[config.mk]
export PLATFORM = ihp-sg13g2
export DESIGN_NAME = lib_cmps_from_pow2
export DESIGN_NICKNAME = d
export VERILOG_FILES = /design/src/rtl/lib_cmps_from_pow2.sv
export SDC_FILE = /design/constraint.sdc
export NUM_CORES = 1
export LEC_CHECK = 0
export ABC_CLOCK_PERIOD_IN_PS = 1300
export BUFFER_PORTS_ARGS = -buffer_cell sg13g2_buf_2
export CAP_MARGIN = 20
export CORE_MARGIN = 22
export CORE_UTILIZATION = 30
export CTS_CLUSTER_SIZE = 6
export DETAILED_ROUTE_END_ITERATION = 12
export PLACE_DENSITY_LB_ADDON = 0.15
export SYNTH_ARGS = -nofsm -noshare
export SYNTH_HDL_FRONTEND = slang
export SYNTH_SLANG_ARGS = --single-unit
[constraint.sdc]
create_clock -name clk -period 1.3 [get_ports clk]
set_input_delay 0.26 -clock clk [delete_from_list [all_inputs] [get_ports clk]]
set_output_delay 0.26 -clock clk [all_outputs]
set_load 0.05 [all_outputs]
[src/rtl/lib_cmps_from_pow2.sv]
// lib_cmps_from_pow2
//   Serial recomposer. It takes a frame of one-hot beats, one beat per accepted
//   transfer, and ORs them back into a single WIDTH-bit vector. It also counts
//   the non-zero beats and flags frames that are malformed: a beat with several
//   bits set, a bit that was already present, or a bit that arrives out of order.
//
// Ports
//   clk, rst       : clock and asynchronous active-high reset
//   onehot_i       : incoming beat; a zero beat is a bypassed slot
//   vld_i, last_i  : beat valid and end of frame (last_i counts only with vld_i)
//   rdy_o          : the block can accept a beat
//   vect_o, cnt_o  : composed vector and number of non-zero beats
//   err_*_o        : sticky per-frame error flags
//   vld_o, rdy_i   : result valid/ready handshake towards the next stage
module lib_cmps_from_pow2 #(
  parameter int WIDTH     = 16,
  parameter int LSB_MSB   = 0,
  parameter int ORDER_CHK = 1
) (
  input  logic                           clk,
  input  logic                           rst,
  input  logic [WIDTH-1:0]               onehot_i,
  input  logic                           vld_i,
  input  logic                           last_i,
  output logic                           rdy_o,
  output logic [WIDTH-1:0]               vect_o,
  output logic [$clog2(WIDTH+1)-1:0]     cnt_o,
  output logic                           err_onehot_o,
  output logic                           err_dup_o,
  output logic                           err_order_o,
  output logic                           vld_o,
  input  logic                           rdy_i
);

  localparam int CW = $clog2(WIDTH+1);
  localparam int IW = (WIDTH > 1) ? $clog2(WIDTH) : 1;
  localparam logic [CW-1:0]    CNT_MAX = CW'(WIDTH);
  localparam logic [CW-1:0]    CNT_ONE = {{(CW-1){1'b0}}, 1'b1};
  localparam logic [WIDTH-1:0] VEC_ONE = {{(WIDTH-1){1'b0}}, 1'b1};

  typedef enum logic [1:0] {
    S_WAIT  = 2'd0,
    S_ACCUM = 2'd1,
    S_OUT   = 2'd2
  } state_t;

  // Index of the lowest set bit (0 when the vector is empty).
  function automatic logic [IW-1:0] lo_idx(input logic [WIDTH-1:0] v);
    logic [IW-1:0] r;
    r = {IW{1'b0}};
    for (int i = WIDTH-1; i >= 0; i--) begin
      if (v[i]) r = IW'(i);
      else      r = r;
    end
    return r;
  endfunction

  // Index of the highest set bit (0 when the vector is empty).
  function automatic logic [IW-1:0] hi_idx(input logic [WIDTH-1:0] v);
    logic [IW-1:0] r;
    r = {IW{1'b0}};
    for (int i = 0; i < WIDTH; i++) begin
      if (v[i]) r = IW'(i);
      else      r = r;
    end
    return r;
  endfunction

  state_t           state_q, state_d;
  logic             rdy_q, rdy_d;
  logic             vld_q, vld_d;
  // Frame accumulator, kept apart from the output registers so the result
  // stays visible after the handshake while the next frame builds up.
  logic [WIDTH-1:0] acc_q, acc_d;
  logic [CW-1:0]    acc_cnt_q, acc_cnt_d;
  logic             acc_eoh_q, acc_eoh_d;
  logic             acc_edup_q, acc_edup_d;
  logic             acc_eord_q, acc_eord_d;
  logic [WIDTH-1:0] vect_q, vect_d;
  logic [CW-1:0]    cnt_q, cnt_d;
  logic             eoh_q, eoh_d;
  logic             edup_q, edup_d;
  logic             eord_q, eord_d;

  logic             beat_take_s;
  logic             beat_nz_s;
  logic             beat_multi_s;
  logic             beat_dup_s;
  logic             beat_ord_bad_s;
  logic [WIDTH-1:0] m_acc_s;
  logic [CW-1:0]    m_cnt_s;

  // Merge of the current beat into the accumulator.
  always_comb begin
    beat_take_s  = vld_i & rdy_q & (state_q == S_ACCUM);
    beat_nz_s    = |onehot_i;
    // b & (b-1) clears the lowest set bit; anything left means >1 bit set.
    beat_multi_s = |(onehot_i & (onehot_i - VEC_ONE));
    beat_dup_s   = |(acc_q & onehot_i);
    beat_ord_bad_s = 1'b0;
    if ((ORDER_CHK != 0) && beat_nz_s && (|acc_q)) begin
      if (LSB_MSB == 0) beat_ord_bad_s = (lo_idx(onehot_i) <= hi_idx(acc_q));
      else              beat_ord_bad_s = (hi_idx(onehot_i) >= lo_idx(acc_q));
    end else begin
      beat_ord_bad_s = 1'b0;
    end
    m_acc_s = acc_q | onehot_i;
    if (beat_nz_s && (acc_cnt_q != CNT_MAX)) m_cnt_s = acc_cnt_q + CNT_ONE;
    else                                     m_cnt_s = acc_cnt_q;
  end

  // Next-state and next-output logic of the frame FSM.
  always_comb begin
    state_d    = state_q;
    rdy_d      = rdy_q;
    vld_d      = vld_q;
    acc_d      = acc_q;
    acc_cnt_d  = acc_cnt_q;
    acc_eoh_d  = acc_eoh_q;
    acc_edup_d = acc_edup_q;
    acc_eord_d = acc_eord_q;
    vect_d     = vect_q;
    cnt_d      = cnt_q;
    eoh_d      = eoh_q;
    edup_d     = edup_q;
    eord_d     = eord_q;
    case (state_q)
      S_WAIT: begin
        state_d = S_ACCUM;
        rdy_d   = 1'b1;
        vld_d   = 1'b0;
      end
      S_ACCUM: begin
        if (beat_take_s && last_i) begin
          vect_d     = m_acc_s;
          cnt_d      = m_cnt_s;
          eoh_d      = acc_eoh_q  | beat_multi_s;
          edup_d     = acc_edup_q | beat_dup_s;
          eord_d     = acc_eord_q | beat_ord_bad_s;
          acc_d      = {WIDTH{1'b0}};
          acc_cnt_d  = {CW{1'b0}};
          acc_eoh_d  = 1'b0;
          acc_edup_d = 1'b0;
          acc_eord_d = 1'b0;
          state_d    = S_OUT;
          rdy_d      = 1'b0;
          vld_d      = 1'b1;
        end else if (beat_take_s) begin
          acc_d      = m_acc_s;
          acc_cnt_d  = m_cnt_s;
          acc_eoh_d  = acc_eoh_q  | beat_multi_s;
          acc_edup_d = acc_edup_q | beat_dup_s;
          acc_eord_d = acc_eord_q | beat_ord_bad_s;
        end else begin
          state_d = S_ACCUM;
        end
      end
      S_OUT: begin
        if (rdy_i) begin
          state_d    = S_ACCUM;
          rdy_d      = 1'b1;
          vld_d      = 1'b0;
          acc_d      = {WIDTH{1'b0}};
          acc_cnt_d  = {CW{1'b0}};
          acc_eoh_d  = 1'b0;
          acc_edup_d = 1'b0;
          acc_eord_d = 1'b0;
        end else begin
          state_d = S_OUT;
        end
      end
      default: begin
        state_d = S_WAIT;
        rdy_d   = 1'b0;
        vld_d   = 1'b0;
      end
    endcase
  end

  // State, accumulator and output registers.
  always_ff @(posedge clk or posedge rst) begin
    if (rst) begin
      state_q    <= S_WAIT;
      rdy_q      <= 1'b0;
      vld_q      <= 1'b0;
      acc_q      <= {WIDTH{1'b0}};
      acc_cnt_q  <= {CW{1'b0}};
      acc_eoh_q  <= 1'b0;
      acc_edup_q <= 1'b0;
      acc_eord_q <= 1'b0;
      vect_q     <= {WIDTH{1'b0}};
      cnt_q      <= {CW{1'b0}};
      eoh_q      <= 1'b0;
      edup_q     <= 1'b0;
      eord_q     <= 1'b0;
    end else begin
      state_q    <= state_d;
      rdy_q      <= rdy_d;
      vld_q      <= vld_d;
      acc_q      <= acc_d;
      acc_cnt_q  <= acc_cnt_d;
      acc_eoh_q  <= acc_eoh_d;
      acc_edup_q <= acc_edup_d;
      acc_eord_q <= acc_eord_d;
      vect_q     <= vect_d;
      cnt_q      <= cnt_d;
      eoh_q      <= eoh_d;
      edup_q     <= edup_d;
      eord_q     <= eord_d;
    end
  end

  assign rdy_o        = rdy_q;
  assign vld_o        = vld_q;
  assign vect_o       = vect_q;
  assign cnt_o        = cnt_q;
  assign err_onehot_o = eoh_q;
  assign err_dup_o    = edup_q;
  assign err_order_o  = eord_q;

endmodule
======== After elaboration in Yosys (flattened, before gate mapping) ========
Index checks and enable logic that the tools add are counted.
word-level totals
  input bits .............................. 21
  bits in registers ....................... 52
  output and inout bits ................... 26
  logic and storage cells ................. 105
operators by class
  mux-type cells .......................... 62
  reductions and logical operators ........ 12
  equal/unequal tests ..................... 7
  add/subtract/negate cells ............... 2
  bitwise gates (word level) .............. 8
  $lt $le $gt $ge ......................... 1
operator list
  kind                                                                      number
  4-bit 2-to-1 mux                                                          32
  16-bit OR reduction                                                       4
  16-bit 2-to-1 mux                                                         3
  16-bit bitwise AND                                                        2
  16-bit case mux with 2 select lines                                       1
  5-bit 2-to-1 mux                                                          4
  16-bit bitwise OR                                                         1
  16-bit by 1-bit subtractor with 16-bit output (second input constant)     1
  1-bit 2-to-1 mux                                                          12
  5-bit case mux with 2 select lines                                        1
  1-bit case mux with 2 select lines                                        4
  2-bit 2-to-1 mux                                                          3
  3-bit by 2-bit inequality test with 1-bit output (second input constant)  2
  2-bit case mux with 3 select lines                                        1
  5-bit by 1-bit adder with 5-bit output (second input constant)            1
  5-bit inequality test (second input constant)                             1
  4-bit less-or-equal comparator                                            1
  2-bit AND reduction                                                       2
  1-bit logical AND                                                         3
  1-bit bitwise OR                                                          3
  1-bit case mux with 3 select lines                                        1
  3-bit AND reduction                                                       1
  1-bit bitwise AND                                                         2
  2-bit by 1-bit == test with 1-bit output (second input constant)          1
  5 further kinds                                                           5

======== Depth between registers and ports, before layout ========
Gate-level depths: netlist of run 1.
  depth after elaboration ................. 23
  mapped depth ............................ 9
  gate-level depth less buffers ........... 7

======== Worst setup path after synthesis of run 1 ========
OpenSTA, ideal clock, no wires.
  path kind ............................... input to register
  start ................................... input port onehot_i[11]
  end ..................................... register acc_cnt_q[4]
  cell stages on the path ................. 9
  path slack .............................. -0.045 ns
  arrival ................................. 1.227 ns
  path buffers ............................ 2
  library setup time ...................... 0.118 ns
  required time ........................... 1.182 ns
  cell sequence ........................... buf_2 nor4_1 nand4_1 and2_1 buf_4 and4_2 o21ai_1 nand2_1 nand2_1
on the way
  longest elaborated chain between the ends .. 6
RTL lines
  item                                RTL line  RTL
  from (decl)                         22        input logic [WIDTH-1:0] onehot_i,
  16-bit OR reduction                 96        beat_nz_s = |onehot_i;
  1-bit logical AND                   108       if (beat_nz_s && (acc_cnt_q != CNT_MAX)) m_cnt_s = acc_cnt_q + CNT_ONE;
  5-bit 2-to-1 mux                    108
  5-bit 2-to-1 mux                    148       end else if (beat_take_s) begin
  5-bit 2-to-1 mux                    134       if (beat_take_s && last_i) begin
  5-bit case mux with 2 select lines  127       case (state_q)
  to (signal assigned)                187       acc_cnt_q <= {CW{1'b0}};
  to (signal assigned)                201       acc_cnt_q <= acc_cnt_d;
  to (decl)                           75        logic [CW-1:0] acc_cnt_q, acc_cnt_d;
No other way between the ends. The select of a mux whose other input is x is not followed.
A chain may end at the register's enable or synchronous reset.

======== Worst setup path after layout of run 1 ========
  start ................................... input port onehot_i[12]
  end ..................................... register eord_q, in the netlist err_order_o
on the way
  longest elaborated chain between the ends .. 17
  elaborated cells between the ends (all ways) .. 19
  classes of those cells .................. 1 x order compare; 15 x mux; 1 x bitwise; 2 x reduce/logical
RTL lines
  item                             RTL line  RTL
  4-bit 2-to-1 mux (13 in series)  52        if (v[i]) r = IW'(i);
  4-bit 2-to-1 mux                 101       if ((ORDER_CHK != 0) && beat_nz_s && (|acc_q)) begin
  4-bit less-or-equal comparator   102       if (LSB_MSB == 0) beat_ord_bad_s = (lo_idx(onehot_i) <= hi_idx(acc_q));
  1-bit 2-to-1 mux (*)             101
  1-bit bitwise OR (*)             139       eord_d = acc_eord_q | beat_ord_bad_s;
  to (signal assigned)             209       eord_q <= eord_d;
  to (decl)                        83        logic eord_q, eord_d;
Every way passes the cells marked *; elsewhere a longest branch is shown, timed or not. The select of a mux whose other input is x is not followed.

==> insert_results.sql, run 1 <==
INSERT INTO impl_metrics (metric_group, metric, value, unit) VALUES
('hold_path', 'worst_hold_path.endpoint', 'err_dup_o', ''),
('power', 'powerDensity', '456', 'nW/µm²'),
('floorplanning', 'die_h', '175', 'µm'),
('sta', 'achievable-frequency', '812', 'MHz'),
('critical_path', 'cp_data_arrival_time', '1340', 'ps'),
('routing', 'avgRoutedWirePerCell', '26.8', 'µm'),
('synthesis', 'yosysTopAreaCell', 'dfrbpq_1', ''),
('final_layout', 'mostFrequentLayoutCell', 'buf_2', ''),
('hold_path', 'min-delay-start', 'err_dup_o', ''),
('sta', 'report.final.hold_viol_count', '0', ''),
('critical_path', 'r2r_start', 'acc_q[11]', ''),
('cts', 'clock_pin_slew_reported_for_the_worst_setup_and_hold_paths_after_clock_tree_synthesis', '50', 'ps'),
('power', 'leakagePower', '681', 'nW'),
('grt', 'maximum_number_of_pins_on_one_net_before_global_route_repair', '9', ''),
('cts', 'cts_buffers', '9', ''),
('power', 'switching_share', '16.1', '%'),
('placed_design', 'placed_cells', '442', ''),
('final_layout', 'fin_nets', '475', ''),
('sta', 'setup_violations', '0', ''),
('hold_path', 'hold_depth', '2', ''),
('routing', 'antenna_violating_nets_post_route', '0', ''),
('floorplanning', 'initial_utilization', '30.5', '%'),
('sta', 'fanout_violations', '0', ''),
('placed_design', 'placement.cell_area', '6060', 'µm²'),
('power', 'comb_power_share', '5.5', '%'),
('sta', 'fin_worst_skew', '7.57', 'ps'),
('floorplanning', 'taps', '0', ''),
('cts', 'htreeDepth', '3', ''),
('critical_path', 'cp-start-kind', 'input pin', ''),
('final_layout', 'drive_gt1_share', '21.7', '%'),
('synthesis', 'ys_warn_count', '1', ''),
('routing', 'firstDrtPassIters', '4', ''),
('placed_design', 'dp.final_hpwl', '9710', 'µm'),
('placed_design', 'preCtsSetupSlack', '-192', 'ps'),
('routing', 'wl', '12200', 'µm'),
('final_layout', 'final_antenna_diode_count', '0', ''),
('synthesis', 'synth.ff_latch_count', '52', ''),
('routing', 'drt-vias-per-instance', '5.98', ''),
('power', 'sequentialPowerShare', '72.5', '%'),
('cts', 'cts_tree', 'done', ''),
('synthesis', 'synthDistinctLibCells', '33', ''),
('routing', 'remaining_drc_errors', '0', ''),
('floorplanning', 'floorplan.die_area', '30500', 'µm²'),
('sta', 'worst_hold_slack', '287', 'ps'),
('sta', 'finalWorstSetupSlack', '69.1', 'ps'),
('critical_path', 'rr_worst_depth', '7', ''),
('cts', 'cts.root.buffer_cell', 'buf_4', ''),
('sta', 'final_min_period_over_clock_period', '94.7', '%'),
('sta', 'final.setup.tns', '0', 'ps'),
('synthesis', 'ys_seq_area_share', '49.7', '%'),
('final_layout', 'utilization', '37.3', '%'),
('synthesis', 'synthesis.area', '5120', 'µm²'),
('cts', 'clock_path_buffers', '2', ''),
('critical_path', 'r2r_end', 'err_order_o', ''),
('routing', 'first_iteration_detailed_routing_drc_count', '166', ''),
('power', 'power.share.clock', '22.0', '%'),
('run_status', 'run_status', 'complete, no violations', ''),
('job', 'cap_viol_max_count', '0', ''),
('routing', 'routed-via-count', '2728', ''),
('hold_path', 'hold_path.class', 'reg -> reg', ''),
('critical_path', 'rrSetupSlack', '110', 'ps'),
('placed_design', 'globalplace.congestion', '0.503', ''),
('cts', 'cts-hold-fix-buffers', '0', ''),
('grt', 'antenna_found_initial', '0', ''),
('power', 'p_int', '2.39', 'mW'),
('placed_design', 'io_buffer_count', '46', ''),
('final_layout', 'layout.cells.non_filler', '456', ''),
('final_layout', 'post_synthesis_to_final_layout_area_growth', '22.1', '%'),
('cts', 'worst_skew_pair.late_latency', '240', 'ps'),
('sta', 'rsz0062_at_grt', 'yes', ''),
('critical_path', 'largest_fanout_on_the_critical_path', '4', '');
[cell usage after synthesis, types with 6 or more instances]
cell type and instances:
a22oi_1 12, or2_1 9, buf_1 10, nor4_1 6, nor3_1 7, o21ai_1 61, nor2_1 37, a21o_1 9
nand2_1 19, inv_1 31, a21oi_1 32, dfrbpq_1 52
[power groups by stage]
stage	Combinational, mW	Clock [mW]	Sequential [mW]
2_1_floorplan	0.0640	0	2.10
3_3_place_gp	0.156	0	2.10
5_1_grt	0.171	0.720	2.06
4_1_cts	0.156	0.668	2.07
6_report	0.156	0.629	2.07
3_5_place_dp	0.155	0	2.10
[worst max-delay path by stage]
stage | from | endpoint | slack, ps
2_1_floorplan | onehot_i[2] | acc_cnt_q[4] | 5
3_3_place_gp | onehot_i[14] | err_order_o | -150
3_5_place_dp | onehot_i[14] | err_order_o | -190
4_1_cts | acc_q[12] | err_order_o | 50
5_1_grt | onehot_i[12] | err_order_o | -3
6_report | onehot_i[12] | err_order_o | 70
[worst max-delay path: stages]
cell and delay (ps):
buf_2 70, nor4_2 220, buf_2 150, nand2_1 60, nand2_1 70, xor2_1 110, nand3_1 90, o21ai_1 210
a22oi_1 90
[timing repair]
action | in CTS | in global routing
gates resized for setup | 0 | 11
setup buffers | 0 | 1
endpoints found under the hold margin | 0 | 0
setup endpoints to repair | 0 | 22
[sequential cells by signal, indices dropped and copies added (netlist names)]
register and cells:
acc_q 16, vect_o 16, acc_cnt_q 5, cnt_o 5, state_q 2, acc_edup_q 1, acc_eoh_q 1, acc_eord_q 1
err_dup_o 1, err_onehot_o 1, err_order_o 1, rdy_o 1, vld_o 1
[metal layers]
metal | wire (µm) | track usage, %
Metal2 | 5990 | 12.9
Metal5 | 0 | 0
Metal4 | 266 | 0
Metal3 | 5990 | 9.59
[cell type report]
type	count	area, µm²	share of cell area [%]
clock buffer	9	131	2.09
clock inverter	4	21.8	0.348
inverter	31	171	2.73
multi-input combinational	236	2300	36.7
sequential	52	2550	40.8
timing repair buffer	124	1080	17.3
[logic make-up (layout without fill, tap and decap cells)]
logic type	count (synthesis)	in the layout	synth area share [%]
AO/OA/AOI/OAI	116	116	21.8
buffers and inverters	47	168	6.16
multiplexers	3	3	1.10
XOR/XNOR	6	6	1.70
flip-flops	52	52	49.7
AND/OR/NAND/NOR	111	111	19.5
No activity file was read; power rests on OpenSTA's default activity.
==> inputs of run 2 (changes only) <==
--- a/config.mk
+++ b/config.mk
@@ -5,14 +5,15 @@
 export SDC_FILE = /design/constraint.sdc
 export NUM_CORES = 1
 export LEC_CHECK = 0
-export ABC_CLOCK_PERIOD_IN_PS = 1300
+export ABC_CLOCK_PERIOD_IN_PS = 1050
 export BUFFER_PORTS_ARGS = -buffer_cell sg13g2_buf_2
 export CAP_MARGIN = 20
 export CORE_MARGIN = 22
 export CORE_UTILIZATION = 30
-export CTS_CLUSTER_SIZE = 6
+export CTS_CLUSTER_SIZE = 8
 export DETAILED_ROUTE_END_ITERATION = 12
 export PLACE_DENSITY_LB_ADDON = 0.15
+export REMOVE_ABC_BUFFERS = 1
 export SYNTH_ARGS = -nofsm -noshare
 export SYNTH_HDL_FRONTEND = slang
 export SYNTH_SLANG_ARGS = --single-unit
==> constraint.sdc (replaced) <==
create_clock -name clk -period 1.05 [get_ports clk]
set_input_delay 0.21 -clock clk [delete_from_list [all_inputs] [get_ports clk]]
set_output_delay 0.21 -clock clk [all_outputs]
set_load 0.05 [all_outputs]
==> insert_results.sql, run 2 (synthesis results as in run 1) <==
INSERT INTO impl_metrics (metric_group, metric, value, unit) VALUES
('run_status', 'run_status', 'finished, violations left', ''),
('run_status', 'failed_checks', 'negative setup slack', ''),
('grt', 'grt_overflow', '0', ''),
('sta', 'setup_violations', '11', ''),
('routing', 'wl', '13000', 'µm'),
('routing', 'avgRoutedWirePerCell', '25.2', 'µm'),
('routing', 'antenna_violating_nets_post_route', '0', ''),
('floorplanning', 'placement_rows', '34', ''),
('floorplanning', 'floorplan.die_area', '30500', 'µm²'),
('final_layout', 'utilization', '43.3', '%'),
('sta', 'fanout_violations', '0', ''),
('floorplanning', 'horizontal_die_dimension', '175', 'µm'),
('cts', 'cts_tree', 'done', ''),
('cts', 'clock_pin_slew_reported_for_the_worst_setup_and_hold_paths_after_clock_tree_synthesis', '50', 'ps'),
('cts', 'worst_skew_pair.late_latency', '240', 'ps'),
('power', 'leakagePower', '637', 'nW'),
('placed_design', 'io_buffer_count', '46', ''),
('floorplanning', 'taps', '0', ''),
('cts', 'htreeDepth', '3', ''),
('sta', 'fin_crit', '1110', 'ps'),
('cts', 'cts-hold-fix-buffers', '0', ''),
('hold_path', 'hold_path.class', 'in -> reg', ''),
('final_layout', 'post_synthesis_to_final_layout_area_growth', '41.7', '%'),
('floorplanning', 'initial_utilization', '30.5', '%'),
('critical_path', 'critPathRequiredTime', '1170', 'ps'),
('critical_path', 'criticalPathCategory', 'reg -> reg', ''),
('job', 'cap_viol_max_count', '0', ''),
('critical_path', 'largest_fanout_on_the_critical_path', '4', ''),
('final_layout', 'mostFrequentLayoutCell', 'buf_1', ''),
('sta', 'achievable-frequency', '904', 'MHz'),
('sta', 'fin_worst_skew', '6.85', 'ps'),
('final_layout', 'drive_gt1_share', '28.4', '%'),
('sta', 'maxSlewViolCount', '0', ''),
('sta', 'worst_hold_slack', '239', 'ps'),
('power', 'powerDensity', '492', 'nW/µm²'),
('grt', 'maximum_number_of_pins_on_one_net_before_global_route_repair', '9', ''),
('grt', 'antenna_found_initial', '0', ''),
('sta', 'finalWorstSetupSlack', '-56.6', 'ps'),
('sta', 'rsz0062_at_grt', 'yes', ''),
('critical_path', 'setup.worst_path.end_class', 'register', ''),
('placed_design', 'dp.final_hpwl', '10300', 'µm'),
('placed_design', 'globalplace.congestion', '0.495', ''),
('sta', 'final_min_period_over_clock_period', '105', '%'),
('floorplanning', 'ios', '47', ''),
('sta', 'max_slew_margin', '89.3', '%'),
('cts', 'clock-sinks', '52', ''),
('final_layout', 'fin_nets', '533', ''),
('cts', 'clock_path_buffers', '2', ''),
('grt', 'grt.total_usage', '5.93', '%'),
('floorplanning', 'die_h', '175', 'µm'),
('power', 'ir_drop', '9.14', 'mV'),
('critical_path', 'cp-start-kind', 'register', ''),
('cts', 'cts_buffers', '9', ''),
('routing', 'remaining_drc_errors', '0', ''),
('sta', 'timing_worst_slew_pin_value', '269', 'ps'),
('routing', 'first_iteration_detailed_routing_drc_count', '95', ''),
('final_layout', 'layout_common_cells', 'buf_1 (91), o21ai_1 (61), buf_2 (60)', ''),
('sta', 'report.final.hold_viol_count', '0', ''),
('cts', 'cts.root.buffer_cell', 'buf_4', ''),
('routing', 'drt-vias-per-instance', '5.66', ''),
('final_layout', 'final_antenna_diode_count', '0', ''),
('grt', 'grt_first_pass_wirelength', '20400', 'µm'),
('grt', 'grt_pass1_vias', '3150', ''),
('critical_path', 'cp_data_arrival_time', '1220', 'ps'),
('routing', 'firstDrtPassIters', '4', ''),
('floorplanning', 'design.core.area', '16800', 'µm²'),
('routing', 'routed-via-count', '2907', '');
## run 2: cell types whose count changed in the layout (fill, tap and decap cells not counted), sizes merged
| cell | delta |
|---|---|
| buf | +58 |
## run 2: final timing paths
path                            slack, ps      endpoint  depth (start not counted)  startpoint
worst max-delay path                  -60   err_order_o                          7   acc_q[11]
worst min-delay path                  240    state_q[0]                          3       rdy_i
worst max register to register        -60   err_order_o                          7   acc_q[11]
worst min register to register        290      cnt_o[1]                          2    cnt_o[1]
max in group asynchronous             290    vect_o[12]                          6         rst
min in group asynchronous             290  acc_cnt_q[3]                          3         rst
## run 2: cell type report
class                      count  area, µm²
sequential                    52       2550
inverter                      31        171
timing repair buffer         182       1980
clock inverter                 4       21.8
clock buffer                   9        131
fill                        1073       9520
multi-input combinational    236       2400
## run 2: worst max-delay path, cell delays in order (launching register included)
cell	delay, ps
dfrbpq_1	210
buf_8	90
nor4_2	170
o21ai_1	100
a21oi_1	110
a21oi_2	80
o21ai_1	150
a22oi_1	80
## run 2: repair_timing
item,4_1_cts,5_1_grt
setup buffers,13,4
endpoints found under the hold margin,0,0
pin swaps,20,23
gates cloned,0,0
resized for setup,36,40
setup endpoints to repair,44,48
## run 2: power by group
group          switching [mW]  internal [mW]
Sequential                  0           2.56
Combinational           0.118          0.110
Clock                   0.453          0.328
## run 2: stage by stage
step           instance area, µm²  TNS (ps)  total power, mW  cells  setup slack, ps
2_1_floorplan                4980    -20180             2.66    319             -293
3_3_place_gp                 6480     -5330             2.80    486             -308
3_5_place_dp                 6490     -5510             2.80    487             -287
4_1_cts                      6900      -143             3.57    513            -40.8
5_1_grt                      7260     -3020             3.68    514             -168
6_report                     7260      -206             3.57    514            -56.6
## run 2: metal layers
metal,wire length (µm),vias up,GRT usage (%)
Metal5,19,-,0
Metal4,102,2,0
Metal3,5710,29,9.34
Metal2,7140,1316,15.0
Metal1,-,1560,-
==> inputs of run 3 (changes only) <==
==> constraint.sdc (replaced) <==
create_clock -name clk -period 1.05 [get_ports clk]
set_input_delay 0.105 -clock clk [delete_from_list [all_inputs] [get_ports clk]]
set_output_delay 0.105 -clock clk [all_outputs]
set_load 0.05 [all_outputs]
==> insert_results.sql, run 3 (synthesis results as in run 1) <==
INSERT INTO impl_metrics (metric_group, metric, value, unit) VALUES
('run_status', 'run_status', 'finished, violations left', ''),
('run_status', 'failed_checks', 'negative setup slack', ''),
('critical_path', 'cp_data_arrival_time', '1240', 'ps'),
('grt', 'maximum_number_of_pins_on_one_net_before_global_route_repair', '9', ''),
('cts', 'worst_skew_pair.late_latency', '250', 'ps'),
('power', 'leakagePower', '635', 'nW'),
('sta', 'final.setup.tns', '-184', 'ps'),
('floorplanning', 'design.core.area', '16800', 'µm²'),
('floorplanning', 'horizontal_die_dimension', '175', 'µm'),
('sta', 'rsz0062_at_grt', 'yes', ''),
('placed_design', 'io_buffer_count', '46', ''),
('sta', 'report.final.hold_viol_count', '0', ''),
('critical_path', 'critPathRequiredTime', '1170', 'ps'),
('routing', 'antenna_violating_nets_post_route', '0', ''),
('final_layout', 'utilization', '42.8', '%'),
('power', 'powerDensity', '498', 'nW/µm²'),
('final_layout', 'mostFrequentLayoutCell', 'buf_1', ''),
('placed_design', 'globalplace.congestion', '0.497', ''),
('routing', 'avgRoutedWirePerCell', '25.6', 'µm'),
('power', 'p_int', '2.99', 'mW'),
('cts', 'clock-sinks', '52', ''),
('cts', 'cts.root.buffer_cell', 'buf_4', ''),
('critical_path', 'criticalPathCategory', 'reg -> reg', ''),
('final_layout', 'fin_nets', '535', ''),
('routing', 'firstDrtPassIters', '4', ''),
('grt', 'grt_first_pass_wirelength', '20500', 'µm'),
('routing', 'routed-via-count', '3015', ''),
('power', 'switchingPower', '588', 'µW'),
('sta', 'fanout_violations', '0', ''),
('floorplanning', 'ios', '47', ''),
('routing', 'first_iteration_detailed_routing_drc_count', '145', ''),
('sta', 'timing_worst_slew_pin_value', '220', 'ps'),
('floorplanning', 'taps', '0', ''),
('floorplanning', 'placement_rows', '34', ''),
('hold_path', 'min-delay-start', 'rdy_i', ''),
('cts', 'cts_buffers', '9', ''),
('grt', 'grt_pass1_vias', '3062', ''),
('routing', 'wl', '13200', 'µm'),
('power', 'comb_power_share', '6.1', '%'),
('power', 'switching_share', '16.4', '%'),
('grt', 'antenna_found_initial', '0', ''),
('critical_path', 'crit_start', 'acc_q[4]', ''),
('grt', 'grt.total_usage', '5.97', '%'),
('cts', 'cts_tree', 'done', ''),
('power', 'ir_drop', '10.3', 'mV'),
('placed_design', 'dp.final_hpwl', '10200', 'µm'),
('job', 'cap_viol_max_count', '0', ''),
('cts', 'htreeDepth', '3', ''),
('final_layout', 'post_synthesis_to_final_layout_area_growth', '40.1', '%'),
('final_layout', 'layout_common_cells', 'buf_1 (97), o21ai_1 (61), buf_2 (61)', ''),
('sta', 'final_min_period_over_clock_period', '107', '%'),
('routing', 'drt-vias-per-instance', '5.84', ''),
('sta', 'maxSlewViolCount', '0', ''),
('critical_path', 'r2r_start', 'acc_q[4]', ''),
('sta', 'setup_violations', '6', ''),
('cts', 'clock_path_buffers', '2', ''),
('routing', 'remaining_drc_errors', '0', ''),
('hold_path', 'hold_path.class', 'in -> reg', ''),
('grt', 'grt_overflow', '0', ''),
('placed_design', 'preCtsSetupSlack', '-255', 'ps'),
('critical_path', 'setup.worst_path.end_class', 'register', ''),
('power', 'post-layout-total-power', '3.58', 'mW'),
('sta', 'achievable-frequency', '887', 'MHz'),
('final_layout', 'drive_gt1_share', '27.9', '%'),
('critical_path', 'largest_fanout_on_the_critical_path', '2', ''),
('sta', 'fin_worst_skew', '14.3', 'ps'),
('floorplanning', 'die_h', '175', 'µm'),
('sta', 'fin_crit', '1130', 'ps'),
('final_layout', 'final_antenna_diode_count', '0', ''),
('floorplanning', 'initial_utilization', '30.5', '%'),
('power', 'power.share.clock', '22.3', '%'),
('floorplanning', 'floorplan.die_area', '30500', 'µm²'),
('cts', 'clock_pin_slew_reported_for_the_worst_setup_and_hold_paths_after_clock_tree_synthesis', '50', 'ps'),
('sta', 'max_slew_margin', '91.2', '%'),
('sta', 'finalWorstSetupSlack', '-77.5', 'ps'),
('critical_path', 'cp-start-kind', 'register', ''),
('power', 'sequentialPowerShare', '71.6', '%');
-- run 3: worst paths after layout --
check / end / slack (ps) / depth (start not counted)
hold / removal: state_q[0] / 130 / 3
min in group asynchronous: cnt_o[0] / 160 / 2
hold reg to reg: cnt_o[3] / 290 / 2
setup / recovery: err_order_o / -80 / 7
setup reg to reg: err_order_o / -80 / 7
max in group asynchronous: vect_o[8] / 580 / 4
-- run 3: layout make-up --
class / instances / area, µm²
Sequential cell: 52 / 2560
Clock buffer: 9 / 131
Timing Repair Buffer: 184 / 1890
Clock inverter: 4 / 21.8
Inverter: 31 / 171
Fill cell: 1097 / 9600
Multi-Input combinational cell: 236 / 2410
-- run 3: power by group through the flow --
stage	clock network [mW]	registers, mW	logic [mW]
after floorplan	0	2.60	0.0581
after global placement	0	2.60	0.196
after detailed placement	0	2.60	0.196
after CTS	0.823	2.56	0.199
after global routing	0.887	2.55	0.239
final	0.799	2.56	0.218
-- run 3: routing by layer --
metal	wire length, µm	share of wire (%)	up-vias	global-route usage, %
Metal1	-	-	1564	-
Metal2	7130	54	1398	15.1
Metal3	5800	44	53	9.45
Metal4	263	2.0	0	0
Metal5	0	0	-	0
-- run 3: timing repair --
action | CTS | global route
hold endpoints to repair | 0 | 0
setup buffers | 16 | 8
pin swaps | 23 | 20
hold buffers | 0 | 0
resized for setup | 33 | 38
cloned | 0 | 0
endpoints found under the setup margin | 42 | 49
-- run 3: critical path, stage by stage, from the launching register on --
cell and delay (ps):
dfrbpq_2 190, or2_1 140, nor3_1 150, o21ai_1 100, xor2_1 80, nand3_1 90
o21ai_1 160, a22oi_1 90
-- run 3: metrics by stage --
step                instance area, µm²  hold slack (ps)  cells
floorplan                         4980              223    319
global placement                  6440              272    484
detailed placement                6440              275    484
CTS                               6850              107    512
global route                      7180              112    516
finish                            7180              126    516
